==> src/rtl/dac_pattern_gen.sv <==
`timescale 1ns/1ps
`default_nettype none
// ============================================================================
// Module      : dac_pattern_gen
// Description : Multi-channel DAC test-pattern generator (CONST / SAWTOOTH /
//               TRIANGLE / SQUARE) with shadow config and atomic load strobe.
// Revision    : 1.0 - initial release
// ============================================================================
module dac_pattern_gen #(
    parameter int N_CH   = 2,
    parameter int DATA_W = 16,
    parameter int ACC_W  = 32
) (
    input  logic                     clk_in,
    input  logic                     rst_in,
    input  logic                     on_in,
    input  logic                     load_in,
    input  logic [N_CH-1:0]          ch_sel_in,
    input  logic [1:0]               mode_in,
    input  logic [DATA_W-1:0]        minval_in,
    input  logic [DATA_W-1:0]        maxval_in,
    input  logic [ACC_W-1:0]         stepsize_in,
    output logic [N_CH*DATA_W-1:0]   signal_out,
    output logic [N_CH-1:0]          wrap_out,
    output logic [N_CH-1:0]          cfg_err_out
);

    localparam int                  c_FRAC_W     = ACC_W - DATA_W;
    localparam logic [1:0]          c_MODE_CONST = 2'd0;
    localparam logic [1:0]          c_MODE_SAW   = 2'd1;
    localparam logic [1:0]          c_MODE_TRI   = 2'd2;
    localparam logic [1:0]          c_MODE_SQR   = 2'd3;
    localparam logic [c_FRAC_W-1:0] c_FRAC_ZERO  = '0;

    genvar k;
    generate
        for (k = 0; k < N_CH; k++) begin : g_ch
            logic [1:0]               r_mode;
            logic signed [DATA_W-1:0] r_min;
            logic signed [DATA_W-1:0] r_max;
            logic signed [DATA_W-1:0] r_sig;
            logic [ACC_W-1:0]         r_step;
            logic signed [ACC_W-1:0]  r_acc;
            logic                     r_dir_dn;
            logic                     r_sq_lvl;
            logic                     r_err;
            logic                     r_wrap_pend;
            logic                     r_wrap;

            logic                     w_load;
            logic signed [ACC_W:0]    w_up;
            logic signed [ACC_W:0]    w_dn;
            logic signed [DATA_W:0]   w_nv_up;
            logic signed [DATA_W:0]   w_nv_dn;
            logic signed [DATA_W:0]   w_min_ext;
            logic signed [DATA_W:0]   w_max_ext;
            logic signed [ACC_W-1:0]  w_min_acc;
            logic signed [ACC_W-1:0]  w_max_acc;
            logic signed [ACC_W-1:0]  w_acc_nxt;
            logic                     w_dir_nxt;
            logic                     w_lvl_nxt;
            logic                     w_wrap_nxt;
            logic signed [DATA_W-1:0] w_sample;

            assign w_load    = load_in & ch_sel_in[k];
            // One guard bit keeps the endpoint compare from wrapping at full scale
            assign w_up      = {r_acc[ACC_W-1], r_acc} + {1'b0, r_step};
            assign w_dn      = {r_acc[ACC_W-1], r_acc} - {1'b0, r_step};
            assign w_nv_up   = w_up[ACC_W -: DATA_W+1];
            assign w_nv_dn   = w_dn[ACC_W -: DATA_W+1];
            assign w_min_ext = {r_min[DATA_W-1], r_min};
            assign w_max_ext = {r_max[DATA_W-1], r_max};
            assign w_min_acc = {r_min, c_FRAC_ZERO};
            assign w_max_acc = {r_max, c_FRAC_ZERO};

            always_comb begin
                w_acc_nxt  = r_acc;
                w_dir_nxt  = r_dir_dn;
                w_lvl_nxt  = r_sq_lvl;
                w_wrap_nxt = 1'b0;
                if ((r_step != '0) && !r_err) begin
                    case (r_mode)
                        c_MODE_CONST: w_acc_nxt = w_min_acc;
                        c_MODE_SAW, c_MODE_SQR: begin
                            if (w_nv_up > w_max_ext) begin
                                w_acc_nxt  = w_min_acc;
                                w_wrap_nxt = 1'b1;
                                if (r_mode == c_MODE_SQR) w_lvl_nxt = ~r_sq_lvl;
                            end else begin
                                w_acc_nxt = w_up[ACC_W-1:0];
                            end
                        end
                        default: begin
                            if (!r_dir_dn) begin
                                if (w_nv_up >= w_max_ext) begin
                                    w_acc_nxt  = w_max_acc;
                                    w_dir_nxt  = 1'b1;
                                    w_wrap_nxt = 1'b1;
                                end else begin
                                    w_acc_nxt = w_up[ACC_W-1:0];
                                end
                            end else begin
                                if (w_nv_dn <= w_min_ext) begin
                                    w_acc_nxt  = w_min_acc;
                                    w_dir_nxt  = 1'b0;
                                    w_wrap_nxt = 1'b1;
                                end else begin
                                    w_acc_nxt = w_dn[ACC_W-1:0];
                                end
                            end
                        end
                    endcase
                end
            end

            always_comb begin
                w_sample = r_acc[ACC_W-1 -: DATA_W];
                if (r_err || (r_mode == c_MODE_CONST)) begin
                    w_sample = r_min;
                end else if (r_mode == c_MODE_SQR) begin
                    w_sample = r_sq_lvl ? r_max : r_min;
                end
            end

            always_ff @(posedge clk_in) begin
                if (rst_in) begin
                    r_mode      <= c_MODE_CONST;
                    r_min       <= '0;
                    r_max       <= '0;
                    r_step      <= '0;
                    r_acc       <= '0;
                    r_dir_dn    <= 1'b0;
                    r_sq_lvl    <= 1'b0;
                    r_err       <= 1'b0;
                    r_wrap_pend <= 1'b0;
                    r_wrap      <= 1'b0;
                    r_sig       <= '0;
                end else begin
                    // Output stage trails the accumulator by one cycle
                    r_sig  <= w_sample;
                    r_wrap <= r_wrap_pend;
                    if (w_load) begin
                        r_mode      <= mode_in;
                        r_min       <= minval_in;
                        r_max       <= maxval_in;
                        r_step      <= stepsize_in;
                        r_acc       <= {minval_in, c_FRAC_ZERO};
                        r_dir_dn    <= 1'b0;
                        r_sq_lvl    <= 1'b0;
                        r_err       <= ($signed(minval_in) >= $signed(maxval_in));
                        r_wrap_pend <= 1'b0;
                    end else if (on_in) begin
                        r_acc       <= w_acc_nxt;
                        r_dir_dn    <= w_dir_nxt;
                        r_sq_lvl    <= w_lvl_nxt;
                        r_wrap_pend <= w_wrap_nxt;
                    end else begin
                        r_wrap_pend <= 1'b0;
                    end
                end
            end

            assign signal_out[k*DATA_W +: DATA_W] = r_sig;
            assign wrap_out[k]                    = r_wrap;
            assign cfg_err_out[k]                 = r_err;
        end
    endgenerate

endmodule
`default_nettype wire

==> config.mk <==
export PLATFORM = asap7
export DESIGN_NAME = dac_pattern_gen
export DESIGN_NICKNAME = d
export VERILOG_FILES = /design/src/rtl/dac_pattern_gen.sv
export SDC_FILE = /design/constraint.sdc
export NUM_CORES = 1
export LEC_CHECK = 0
export BUFFER_PORTS_ARGS = -buffer_cell BUFx3_ASAP7_75t_R
export CAP_MARGIN = 20
export CORE_MARGIN = 1
export CORE_UTILIZATION = 55
export CORNER = BC
export CTS_BUF_LIST = BUFx16f_ASAP7_75t_R
export DETAILED_ROUTE_END_ITERATION = 10
export PLACE_DENSITY = 0.74
export SETUP_SLACK_MARGIN = 5.0
export SLEW_MARGIN = 10
export SYNTH_ARGS = -nofsm -noshare
export SYNTH_HDL_FRONTEND = slang
export SYNTH_SLANG_ARGS = --single-unit
==> constraint.sdc <==
# times in ps, capacitances in fF
create_clock -name clk_in -period 740 [get_ports clk_in]
set_input_delay 37 -clock clk_in [delete_from_list [all_inputs] [get_ports clk_in]]
set_output_delay 37 -clock clk_in [all_outputs]
set_load 2 [all_outputs]
[Word level (Yosys, flattened, before mapping)]
Cells that the tools add are included.
Cells by class
  add/subtract/negate cells: 4
  multiply operators: 0
  divide/modulo/power cells: 0
  order comparisons: 7
  equality and inequality tests: 4
  shift-type cells: 0
  mux-type cells: 36
  bitwise gates (word level): 9
  reduce and logical (&&, ||, !) cells: 30
Operator list (count)
  $mux W32: 14
  $pmux W32 S2: 2
  $mux W16: 6
  $add A33 B32 Y33: 2
  $sub A33 B32 Y33: 2
  $reduce_bool A32 Y1: 2
  $ge A17 B16 Y1: 2
  $gt A17 B16 Y1: 2
  $le A17 B16 Y1: 2
  $ge A16 B16 Y1: 1
  $mux W1: 12
  $reduce_and A5 Y1: 2
  $reduce_and A2 Y1: 4
  $reduce_bool A2 Y1: 4
  $reduce_or A2 Y1: 4
  $reduce_or A4 Y1: 2
  $not A1 Y1: 7
  $reduce_and A3 Y1: 2
  $reduce_or A3 Y1: 2
  $eq A2 B1 Y1 const B: 2
  $eq A2 B2 Y1 const B: 2
  $logic_not A2 Y1: 2
  $pmux W1 S2: 2
  $and A1 B1 Y1: 2
  3 further kinds: 6
Word-level totals
  bits in registers: 238
  latch bits: 0
  RAM bits: 0
  memory bits (read-only): 0
  input bits: 72
  output and inout bits: 36
  logic and storage cells: 114
  memories kept: 0

[Depth between registers and ports, before layout]
Gate-level depths: netlist of the first run.
  depth in word-level cells: 8
  gate-level depth with buffers: 21
  gate-level depth less buffers: 17

[Worst setup path before layout of the first run]
Ideal clock, no wire load.
  path kind: reg-to-reg
  start point: register g_ch[1].r_step[0]
  end point: register g_ch[1].r_acc[31]
  setup time: 15.4 ps
  arrival time: 470.6 ps
  required time: 724.6 ps
  path slack: 254.0 ps
  stages on the path, launching flop included: 20
  buffers on the path: 2
  clock period less this slack: 486.0 ps
  path through: DFFHQNx1 INVx1 AND2x2 FAx1 MAJx2 MAJx2 AO21x2 AOI221x1 OA211x2 OR4x1 OR3x1 OR5x1 OR4x1 OA211x2 BUFx6f OR3x2 BUFx6f OR4x1 OA211x2 AOI21x1
Between the ends
  word-level cells in the longest chain between the ends: 8
  elaborated cells on any way between the ends: 17
  those cells by class: add/sub (2); order compare (3); mux (8); reduce/logical (4)
Ends and longest elaborated chain
  start: declaration: RTL line 42  | logic [ACC_W-1:0] r_step;
  start signal: assignment: RTL line 146  | r_step <= stepsize_in;
  $add A33 B32 Y33 or $sub A33 B32 Y33 (tied branches): RTL line 67, 68
  $ge A17 B16 Y1 or $le A17 B16 Y1 (tied branches): RTL line 95, 103
  $mux W32, on equally long branches: RTL line 95, 103
  $mux W32: RTL line 94  | if (!r_dir_dn) begin
  $pmux W32 S2: RTL line 82  | case (r_mode)
  $mux W32: RTL line 81  | if ((r_step != '0) && !r_err) begin
  $mux W32: RTL line 152  | end else if (on_in) begin
  $mux W32: RTL line 142  | if (w_load) begin
  end signal: assignment: RTL line 147  | r_acc <= {minval_in, c_FRAC_ZERO};
  end signal: assignment: RTL line 153  | r_acc <= w_acc_nxt;
  end: declaration: RTL line 43  | logic signed [ACC_W-1:0] r_acc;
Parallel ways exist; a longest one is shown, timed or not. The select of a mux whose other input is x is not followed.
A chain may end at the register's enable or synchronous reset.

[Worst setup path in the final report of the first run]
  start point: register g_ch[1].r_step[15]
  end point: register g_ch[1].r_acc[24]
The elaborated chain is that of the path after synthesis.

==> impl_metrics.ini, run 1 <==
[global_route]
grt_pass1_vias = 28710
grt_usage_pct = 15.99
grt_max_degree = 69
grt_pass1_wl_um = 16600
grt_overflow_total = 0

[logic_synthesis]
synthesis.nets = 3374
synthesis.yosys.warnings = 1
flip_flop_cell_with_the_highest_count_after_synthesis = DFFHQNx1
post_synth_fa_ha_maj_area_fraction_pct = 2.764
synth.top_cells.by_count = NAND2x1, DFFHQNx1, INVx1, OA211x2, AND2x2
synthSimpleGateAreaFrac_pct = 27.80
synthMostInstantiatedCell = NAND2x1
area_fraction_in_compound_gates_after_synthesis_pct = 34.19
synthesis.area_sq_um = 390.4
synthXorXnorAreaFrac_pct = 10.01
synth_cell_type_count = 50
netlist_instances = 3298
synth.ff_latch_count = 238
yosysSeqAreaShare_pct = 17.78
synthesis.area_per_instance_sq_um = 0.1184
synth_top_cell_by_area = DFFHQNx1
synth_top_cell_area_share_pct = 17.78
dominant_combinational_cell_family_by_area_after_synthesis = compound AO/OA/AOI/OAI gates
yosys-top-cells-area = DFFHQNx1, OA211x2, XNOR2x2
async_reset_ff_share_pct = 0

[critical_path]
critPathArrivalTime_ps = 642
path_common_cell = OA211x2
worstPathMaxFanout = 32
end_kind = register
cp_cell_sequence = XNOR2x2 -> OR4x1 -> OR3x1 -> AO21x1 -> AND2x2 -> OA211x2 -> AO21x1 -> NAND2x1 -> AND5x1 -> OA31x2 -> INVx1 -> OA211x2 -> INVx1 -> OA211x2
required_time_of_the_worst_setup_path_ps = 785
worst_r2r_endpoint = g_ch[1].r_acc[24]
r2r-start = g_ch[1].r_step[15]
criticalPathCategory = register to register
cp_slowest_stage_delay_ps = 80
critical-path-slowest-cell = DFFHQNx1
reg2reg_setup_slack_ps = 143
startpoint_type_of_the_worst_setup_path = register
reg2reg_depth = 14

[clock_network]
post_cts_resize_count = 0
clock_sinks = 238
clk_pin_slew_worst_paths_ps = 17
cts.htree.levels = 1
worst_skew_pair.late_latency_ps = 58
cts_inserted_buffers = 15
cell_at_the_root_of_the_clock_tree = BUFx16f
ctsLongestPathBuffers = 3
clock_tree_from_tritoncts = done

[hold_path]
hold_class = input pin to register
holdPathEnd = g_ch[0].r_max[5]
worstHoldPathCells = 2
hold_start = maxval_in[5]

[timing]
timing_max_transition_violations_final = 0
clock.fmax_ghz = 1.675
setup-violations-final = 0
tightestPinTransition_ps = 232.0
timing.final.hold_violations = 0
final_critical_path_share_of_the_clock_period_pct = 80.67
min_period_ps = 596.9
slew_headroom_pct = 27.51
final.setup.tns_ps = 0
rsz0062_at_grt = no
worst_clock_skew_ps = 7.279

[final_layout]
register_area_sq_um = 69.40
drive_above_1_share_pct = 42.04
num-nets-final = 3297
layout-area-overhead-vs-synth_pct = 1.856
layout.filler_cells = 3659
layoutNonFillerInstCount = 3476
multi_input_area_sq_um = 292.0
insertedDiodeCount = 0
final_core_occ_pct = 56.57

[run]
timing.max_cap.violations = 0

[placement]
post-place-cells = 3415
dpl.hpwl_um = 9180
gp_routability_congestion = 0.6771
port-buffer-count = 107

[floorplan]
dieHeight_um = 28.64
placement_rows = 98
floorplan.initialDensity_pct = 55.54
fp.dieArea_sq_um = 820.4
die_width_um = 28.64
floorplan_core_area_sq_um = 703.0
boundaryPins = 108

[route]
routed_vias = 33310
m3_wirelength_um = 5837
route.m4.wl_um = 1552
drt_iter0_markers = 1011
routed_via_density = 9.582
detailedRoute.firstPassIterationCount = 5
route.detailed.drc = 0
antenna_violating_nets_post_route = 0
wl_per_cell_um = 3.342
route.final.wire_length_um = 11620
route.layer.m2.wl_um = 3680

[power]
vdd.ir_drop.worst_mv = 5.195
power.density_cell_area_nw_per_um2 = 5807
leakage_nw = 274.2

[run_status]
outcome = finished, final reports clean
[through the flow]
step | cell area (sq um) | power (W) | hold WS [ps] | setup WS [ps]
floorplan | 390.4 | 0.001754 | 32.84 | 254.0
global placement | 388.8 | 0.001873 | 36.69 | 174.2
detailed placement | 389.0 | 0.001891 | 36.47 | 162.5
CTS | 397.4 | 0.002285 | 0.4893 | 167.8
global route | 397.7 | 0.002353 | 0.2586 | 147.2
finish | 397.7 | 0.002309 | 2.000 | 143.1
[layer usage]
layer	up-vias	GRT usage [%]	share of wire (%)
M7	-	0.1284	0.095
M6	4	0.007469	0.043
M5	11	4.541	4.6
M4	415	3.491	13
M3	3095	34.30	50
M2	17970	34.96	32
M1	11810	-	-
[layout make-up]
type | instances | share of cell area [%]
clock buffer | 15 | 1.210
clock inverter | 11 | 0.3227
inverter | 239 | 2.636
multi-input combinational | 2580 | 73.43
sequential | 238 | 17.45
tap | 246 | 1.804
timing repair buffer | 147 | 3.142
[worst max-delay path, delay by kind of cell, from the launching register on]
kind                   cells  cell delay, ps
XOR/XNOR                   1              43
AND/OR/NAND/NOR            5             178
buffers and inverters      2              57
AO/OA/AOI/OAI              6             194
flip-flops                 1              80
[sequential cells by signal (all words and copies together), names as in the netlist, 4 cells and up]
name and flops:
g_ch.r_mode 4, g_ch.r_acc 64, g_ch.r_step 64, g_ch.r_max 32, g_ch.r_sig 32, g_ch.r_min 32
[power by group]
part / switching [W] / internal [W] / leakage (nW)
combinational: 0.000679 / 0.000620 / 230
sequential: 0.0000784 / 0.000530 / 38.6
clock: 0.000205 / 0.000197 / 5.78
[cells in the final DEF (no fill, tap or decap), drive strengths merged, types with 67 or more instances in the layout]
| cell | n |
|---|---|
| OR3 | 120 |
| AO21 | 184 |
| XOR2 | 69 |
| NAND2 | 278 |
| INV | 249 |
| OA211 | 237 |
| AO221 | 82 |
| AND4 | 67 |
| BUF | 162 |
| XNOR2 | 174 |
| OAI21 | 69 |
| OR2 | 165 |
| AND2 | 237 |
| OA21 | 137 |
| NOR2 | 78 |
| AND3 | 111 |
| MAJ | 76 |
| AOI21 | 69 |
| AO22 | 82 |
| DFFHQN | 238 |
[cells by family (layout without fill, tap and decap cells)]
logic type | count (synthesis) | count (layout)
compound gates | 1077 | 1077
xor+xnor | 243 | 243
fa+ha+maj | 80 | 80
buf+inv | 480 | 412
flops | 238 | 238
simple gates | 1180 | 1180
[worst max path at each step]
stage / startpoint / to / slack, ps / cells after the start
after floorplan: g_ch[1].r_step[0] / g_ch[1].r_acc[31] / 254 / 19
after global placement: g_ch[1].r_step[15] / g_ch[1].r_acc[3] / 174 / 15
after detailed placement: g_ch[1].r_step[15] / g_ch[1].r_acc[3] / 162 / 15
after CTS: g_ch[1].r_step[15] / g_ch[1].r_acc[4] / 168 / 15
after global routing: g_ch[1].r_step[15] / g_ch[1].r_acc[24] / 147 / 14
final: g_ch[1].r_step[15] / g_ch[1].r_acc[24] / 143 / 14
[what timing repair did]
item	4_1_cts	5_1_grt
hold buffers	32	3
endpoints found under the hold margin	48	4
setup buffers	0	0
No activity file was read; power rests on OpenSTA's default activity.
==> inputs of run 2 (changes only) <==
Clock period 740 ps to 572 ps, I/O delays scaled along.
==> run 2 against run 1 <==
  * Register-to-register slack lost 120 ps
  * Clock skew grew 0.18 ps
  * Power grew 33%
  * Via count grew 1.8%
  * Flip-flop and latch count is the same
  * Critical path depth grew 3
  * Sequential share of layout area shrank 0.32 points
  * Die area is the same
  * Cell count grew 2.1%
==> impl_metrics.ini, run 2 (synthesis results as in run 1) <==
[placement]
gp_routability_congestion = 0.6818
port-buffer-count = 107
pre_cts_ws_ps = 28.98
dpl.hpwl_um = 9342

[timing]
setup-violations-final = 0
clock.fmax_ghz = 1.816
final_critical_path_share_of_the_clock_period_pct = 96.27
slew_headroom_pct = 45.58
timing_max_transition_violations_final = 0
rsz0062_at_grt = no
min_period_ps = 550.7
timing.final.hold_violations = 0
worst_clock_skew_ps = 7.458
final.setup.tns_ps = 0
tightestPinTransition_ps = 174.2
fin_ws_ps = 21.34

[clock_network]
cts_hold_buffers = 56
post_cts_resize_count = 0
worst_skew_pair.late_latency_ps = 58
cts_inserted_buffers = 16
ctsLongestPathBuffers = 3
cts.htree.levels = 1
post_cts_setup_buffer_count = 0
clock_sinks = 238
clk_pin_slew_worst_paths_ps = 18
clock_tree_from_tritoncts = done
cell_at_the_root_of_the_clock_tree = BUFx16f

[global_route]
grt_usage_pct = 16.39
grt_pass1_wl_um = 17010
grt_max_degree = 76
grt_overflow_total = 0
grt_pass1_vias = 29500

[route]
route.detailed.drc = 0
wl_per_cell_um = 3.342
drt_iter0_markers = 1160
route.final.wire_length_um = 11860
detailedRoute.firstPassIterationCount = 6
routed_via_density = 9.554
routed_vias = 33920
antenna_violating_nets_post_route = 0

[run]
timing.max_cap.violations = 0

[final_layout]
drive_above_1_share_pct = 43.28
insertedDiodeCount = 0
num-nets-final = 3371
layout-area-overhead-vs-synth_pct = 3.764
mostFrequentLayoutCells = NAND2x1, INVx1, DFFHQNx1, OA211x2, AND2x2
layout.filler_cells = 3701
reg.largest.list = g_ch.r_acc x64, g_ch.r_step x64
layout.cells.most_common = NAND2x1

[critical_path]
criticalPathCategory = register to register
end_kind = register
critPathArrivalTime_ps = 597
startpoint_type_of_the_worst_setup_path = register
required_time_of_the_worst_setup_path_ps = 618
worstPathMaxFanout = 16

[floorplan]
die_width_um = 28.64
floorplan_core_area_sq_um = 703.0
placement_rows = 98
floorplan.initialDensity_pct = 55.54
dieHeight_um = 28.64
boundaryPins = 108
fp.dieArea_sq_um = 820.4

[power]
vdd.ir_drop.worst_mv = 3.206
power.density_cell_area_nw_per_um2 = 7574
leakage_nw = 281.6

[run_status]
outcome = finished, final reports clean

[hold_path]
hold_class = input pin to register
-- run 2: critical path, stage by stage (launching register included) --
cell	delay (ps)
DFFHQNx1	53
INVx1	21
FAx1	25
MAJx2	26
MAJx2	27
OAI21x1	21
AO22x1	31
OA211x2	29
AO21x1	17
XNOR2x2	29
XOR2x2	27
AND4x1	24
AND4x1	45
NOR2x2	35
OA31x2	42
INVx1	28
AO32x1	26
AO211x2	20
-- run 2: area by class of cell --
type	count	area, sq um	share of cell area (%)
Multi-Input combinational cell	2580	292.0	72.08
Sequential cell	238	69.40	17.13
Timing Repair Buffer	220	18.59	4.589
Inverter	239	10.48	2.588
Tap cell	246	7.173	1.771
Clock buffer	19	6.094	1.504
Clock inverter	8	1.356	0.3347
-- run 2: power by group --
part / leakage (nW) / internal, W / switching, W
Sequential: 38.6 / 0.000686 / 0.0000819
Clock: 6.75 / 0.000312 / 0.000264
Combinational: 236 / 0.000818 / 0.000906
-- run 2: final timing paths --
check                                    startpoint                 to  slack, ps  cells after the start
worst min register to register  g_ch[1].r_wrap_pend     g_ch[1].r_wrap         30                      1
worst max-delay path               g_ch[0].r_acc[1]  g_ch[0].r_acc[29]         21                     17
worst min-delay path                 stepsize_in[4]  g_ch[1].r_step[4]          2                      3
worst max register to register     g_ch[0].r_acc[1]  g_ch[0].r_acc[29]         21                     17
-- run 2: through the flow --
stage	utilization [%]	total power (W)	area (sq um)	std cells	hold WS [ps]
after detailed placement	55.98	0.002462	393.5	3466	36.48
after CTS	57.62	0.003033	405.0	3549	0.02669
final	57.63	0.003068	405.1	3550	2.319
after global routing	57.63	0.003122	405.1	3550	1.135
after floorplan	-	0.002270	390.4	3298	32.84
after global placement	55.98	0.002447	393.5	3466	36.44
-- run 2: routing by layer --
metal / track usage [%] / routed length, um / vias up / part of all wire, %
M1: - / - / 11960 / -
M2: 36.50 / 3791 / 18360 / 32
M3: 34.19 / 5813 / 3124 / 49
M4: 3.724 / 1650 / 447 / 14
M5: 4.826 / 563 / 16 / 4.7
M6: 0.06722 / 11 / 9 / 0.093
M7: 0.4257 / 34 / - / 0.29
==> inputs of run 3 (changes only) <==
Settings changed: MAX_ROUTING_LAYER from default to M5.
==> run 3 against run 2 <==
  * Critical endpoint unchanged
  * Via count decreased by 0.70%
  * Worst setup slack improved by 3.3 ps
  * Wire length about the same
  * Combinational power about the same
  * Worst hold slack improved by 1.1 ps
  * First-iteration DRC count decreased by 2.6%
  * Cell count decreased by 0.11%
  * Register-to-register slack improved by 3 ps
  * Sequential share of layout area increased by 0.051 points
==> impl_metrics.ini, run 3 (synthesis results as in run 1) <==
[run_status]
outcome = finished, final reports clean

[timing]
rsz0062_at_grt = no
final.setup.tns_ps = 0
timing.final.hold_violations = 0
final_critical_path_share_of_the_clock_period_pct = 95.69
timing_max_transition_violations_final = 0
worst_clock_skew_ps = 8.366
tightestPinTransition_ps = 215.1
slew_headroom_pct = 32.79
min_period_ps = 547.3
clock.fmax_ghz = 1.827
fin_ws_ps = 24.67
setup-violations-final = 0

[clock_network]
worst_skew_pair.late_latency_ps = 59
ctsLongestPathBuffers = 3
cell_at_the_root_of_the_clock_tree = BUFx16f
clk_pin_slew_worst_paths_ps = 18
post_cts_resize_count = 0
post_cts_setup_buffer_count = 0
clock_sinks = 238
cts.htree.levels = 1
clock_tree_from_tritoncts = done
cts_hold_buffers = 58
cts_inserted_buffers = 15

[placement]
port-buffer-count = 107
dpl_cell_area_sq_um = 393.3
gp_routability_congestion = 0.7726
dpl.hpwl_um = 9314
post-place-cells = 3463
pre_cts_ws_ps = 33.05

[global_route]
grt_pass1_vias = 28970
grt_util_m4_pct = 4.250
m2_usage_pct = 36.11
grt_pass1_wl_um = 17000
grt_usage_pct = 21.32
grt_overflow_total = 0
gr-usage-m3_pct = 34.54
grt_max_degree = 126
grt_most_used_layer = M2

[final_layout]
layoutNonFillerInstCount = 3546
num-nets-final = 3368
layout.filler_cells = 3676
reg.largest.list = g_ch.r_acc x64, g_ch.r_step x64
layout-area-overhead-vs-synth_pct = 3.454
layout.cells.most_common = NAND2x1
final_area_sq_um = 403.9
mostFrequentLayoutCells = NAND2x1, INVx1, DFFHQNx1, OA211x2, AND2x2
drive_above_1_share_pct = 43.27
insertedDiodeCount = 0

[route]
routed_via_density = 9.499
drt_iter0_markers = 1130
routed_vias = 33680
route.final.wire_length_um = 11860
detailedRoute.firstPassIterationCount = 5
wl_per_cell_um = 3.345
antenna_violating_nets_post_route = 0
route.detailed.drc = 0

[floorplan]
floorplan_core_area_sq_um = 703.0
fp.dieArea_sq_um = 820.4
floorplan.initialDensity_pct = 55.54
boundaryPins = 108
placement_rows = 98
dieHeight_um = 28.64
die_width_um = 28.64

[hold_path]
hold_start = minval_in[9]
hold_class = input pin to register

[power]
leakage_nw = 280.7
vdd.ir_drop.worst_mv = 2.942
power.density_cell_area_nw_per_um2 = 7501

[critical_path]
cp_slowest_stage_delay_ps = 51
startpoint_type_of_the_worst_setup_path = register
critPathArrivalTime_ps = 595
required_time_of_the_worst_setup_path_ps = 620
reg2reg_setup_slack_ps = 25
criticalPathCategory = register to register
cp-startpoint = g_ch[0].r_acc[1]
worstPathMaxFanout = 16
cp_cell_sequence = INVx1 -> FAx1 -> MAJx2 -> MAJx2 -> OAI21x1 -> AO22x1 -> OA211x2 -> AO21x1 -> XNOR2x2 -> XOR2x2 -> AND4x1 -> AND4x1 -> NOR2x2 -> OA31x2 -> INVx1 -> AO32x1 -> AO211x2
critical-path-slowest-cell = DFFHQNx1
r2r-start = g_ch[0].r_acc[1]
end_kind = register

[run]
timing.max_cap.violations = 0
-- run 3: cell types whose count changed in the layout (fill, tap and decap cells not counted), moves of 2 or more --
cell     delta
BUFx3       -4
INVx5       +2
INVx1       -2
BUFx16f     -2
-- run 3: power by group --
part,switching (W),internal [W]
registers,0.0000837,0.000685
logic,0.000904,0.000819
clock network,0.000257,0.000280
total,0.00124,0.00178
-- run 3: area by class of cell --
type	count	area, sq um	area share [%]
Clock buffer	17	5.453	1.350
Tap cell	246	7.173	1.776
Inverter	239	10.48	2.595
Timing Repair Buffer	218	18.46	4.570
Sequential cell	238	69.40	17.18
Clock inverter	8	0.9185	0.2274
Multi-Input combinational cell	2580	292.0	72.30
-- run 3: final timing paths --
path / to / cells past startpoint
max: g_ch[0].r_acc[29] / 17
min: g_ch[1].r_min[9] / 4
max reg2reg: g_ch[0].r_acc[29] / 17
min reg2reg: g_ch[1].r_wrap / 1
-- run 3: critical path: cells and delay by family (launching register included) --
family          cells  cell delay, ps
fa+ha+maj           3              79
compound gates      7             188
buf+inv             2              49
flops               1              51
simple gates        3             103
xor+xnor            2              56
-- run 3: metal layers --
layer / wire [um] / vias to the layer above
M4: 1666 / 412
M3: 5861 / 3194
M7: 0 / -
M6: 0 / 0
M1: - / 11950
M5: 540 / 0
M2: 3795 / 18120
-- run 3: through the flow --
stage	power (W)	util (%)	hold WS (ps)
floorplan	0.002270	-	32.84
global placement	0.002449	55.95	36.53
detailed placement	0.002463	55.95	36.56
CTS	0.002992	57.45	0.1381
global route	0.003083	57.45	3.042
finish	0.003030	57.45	3.442
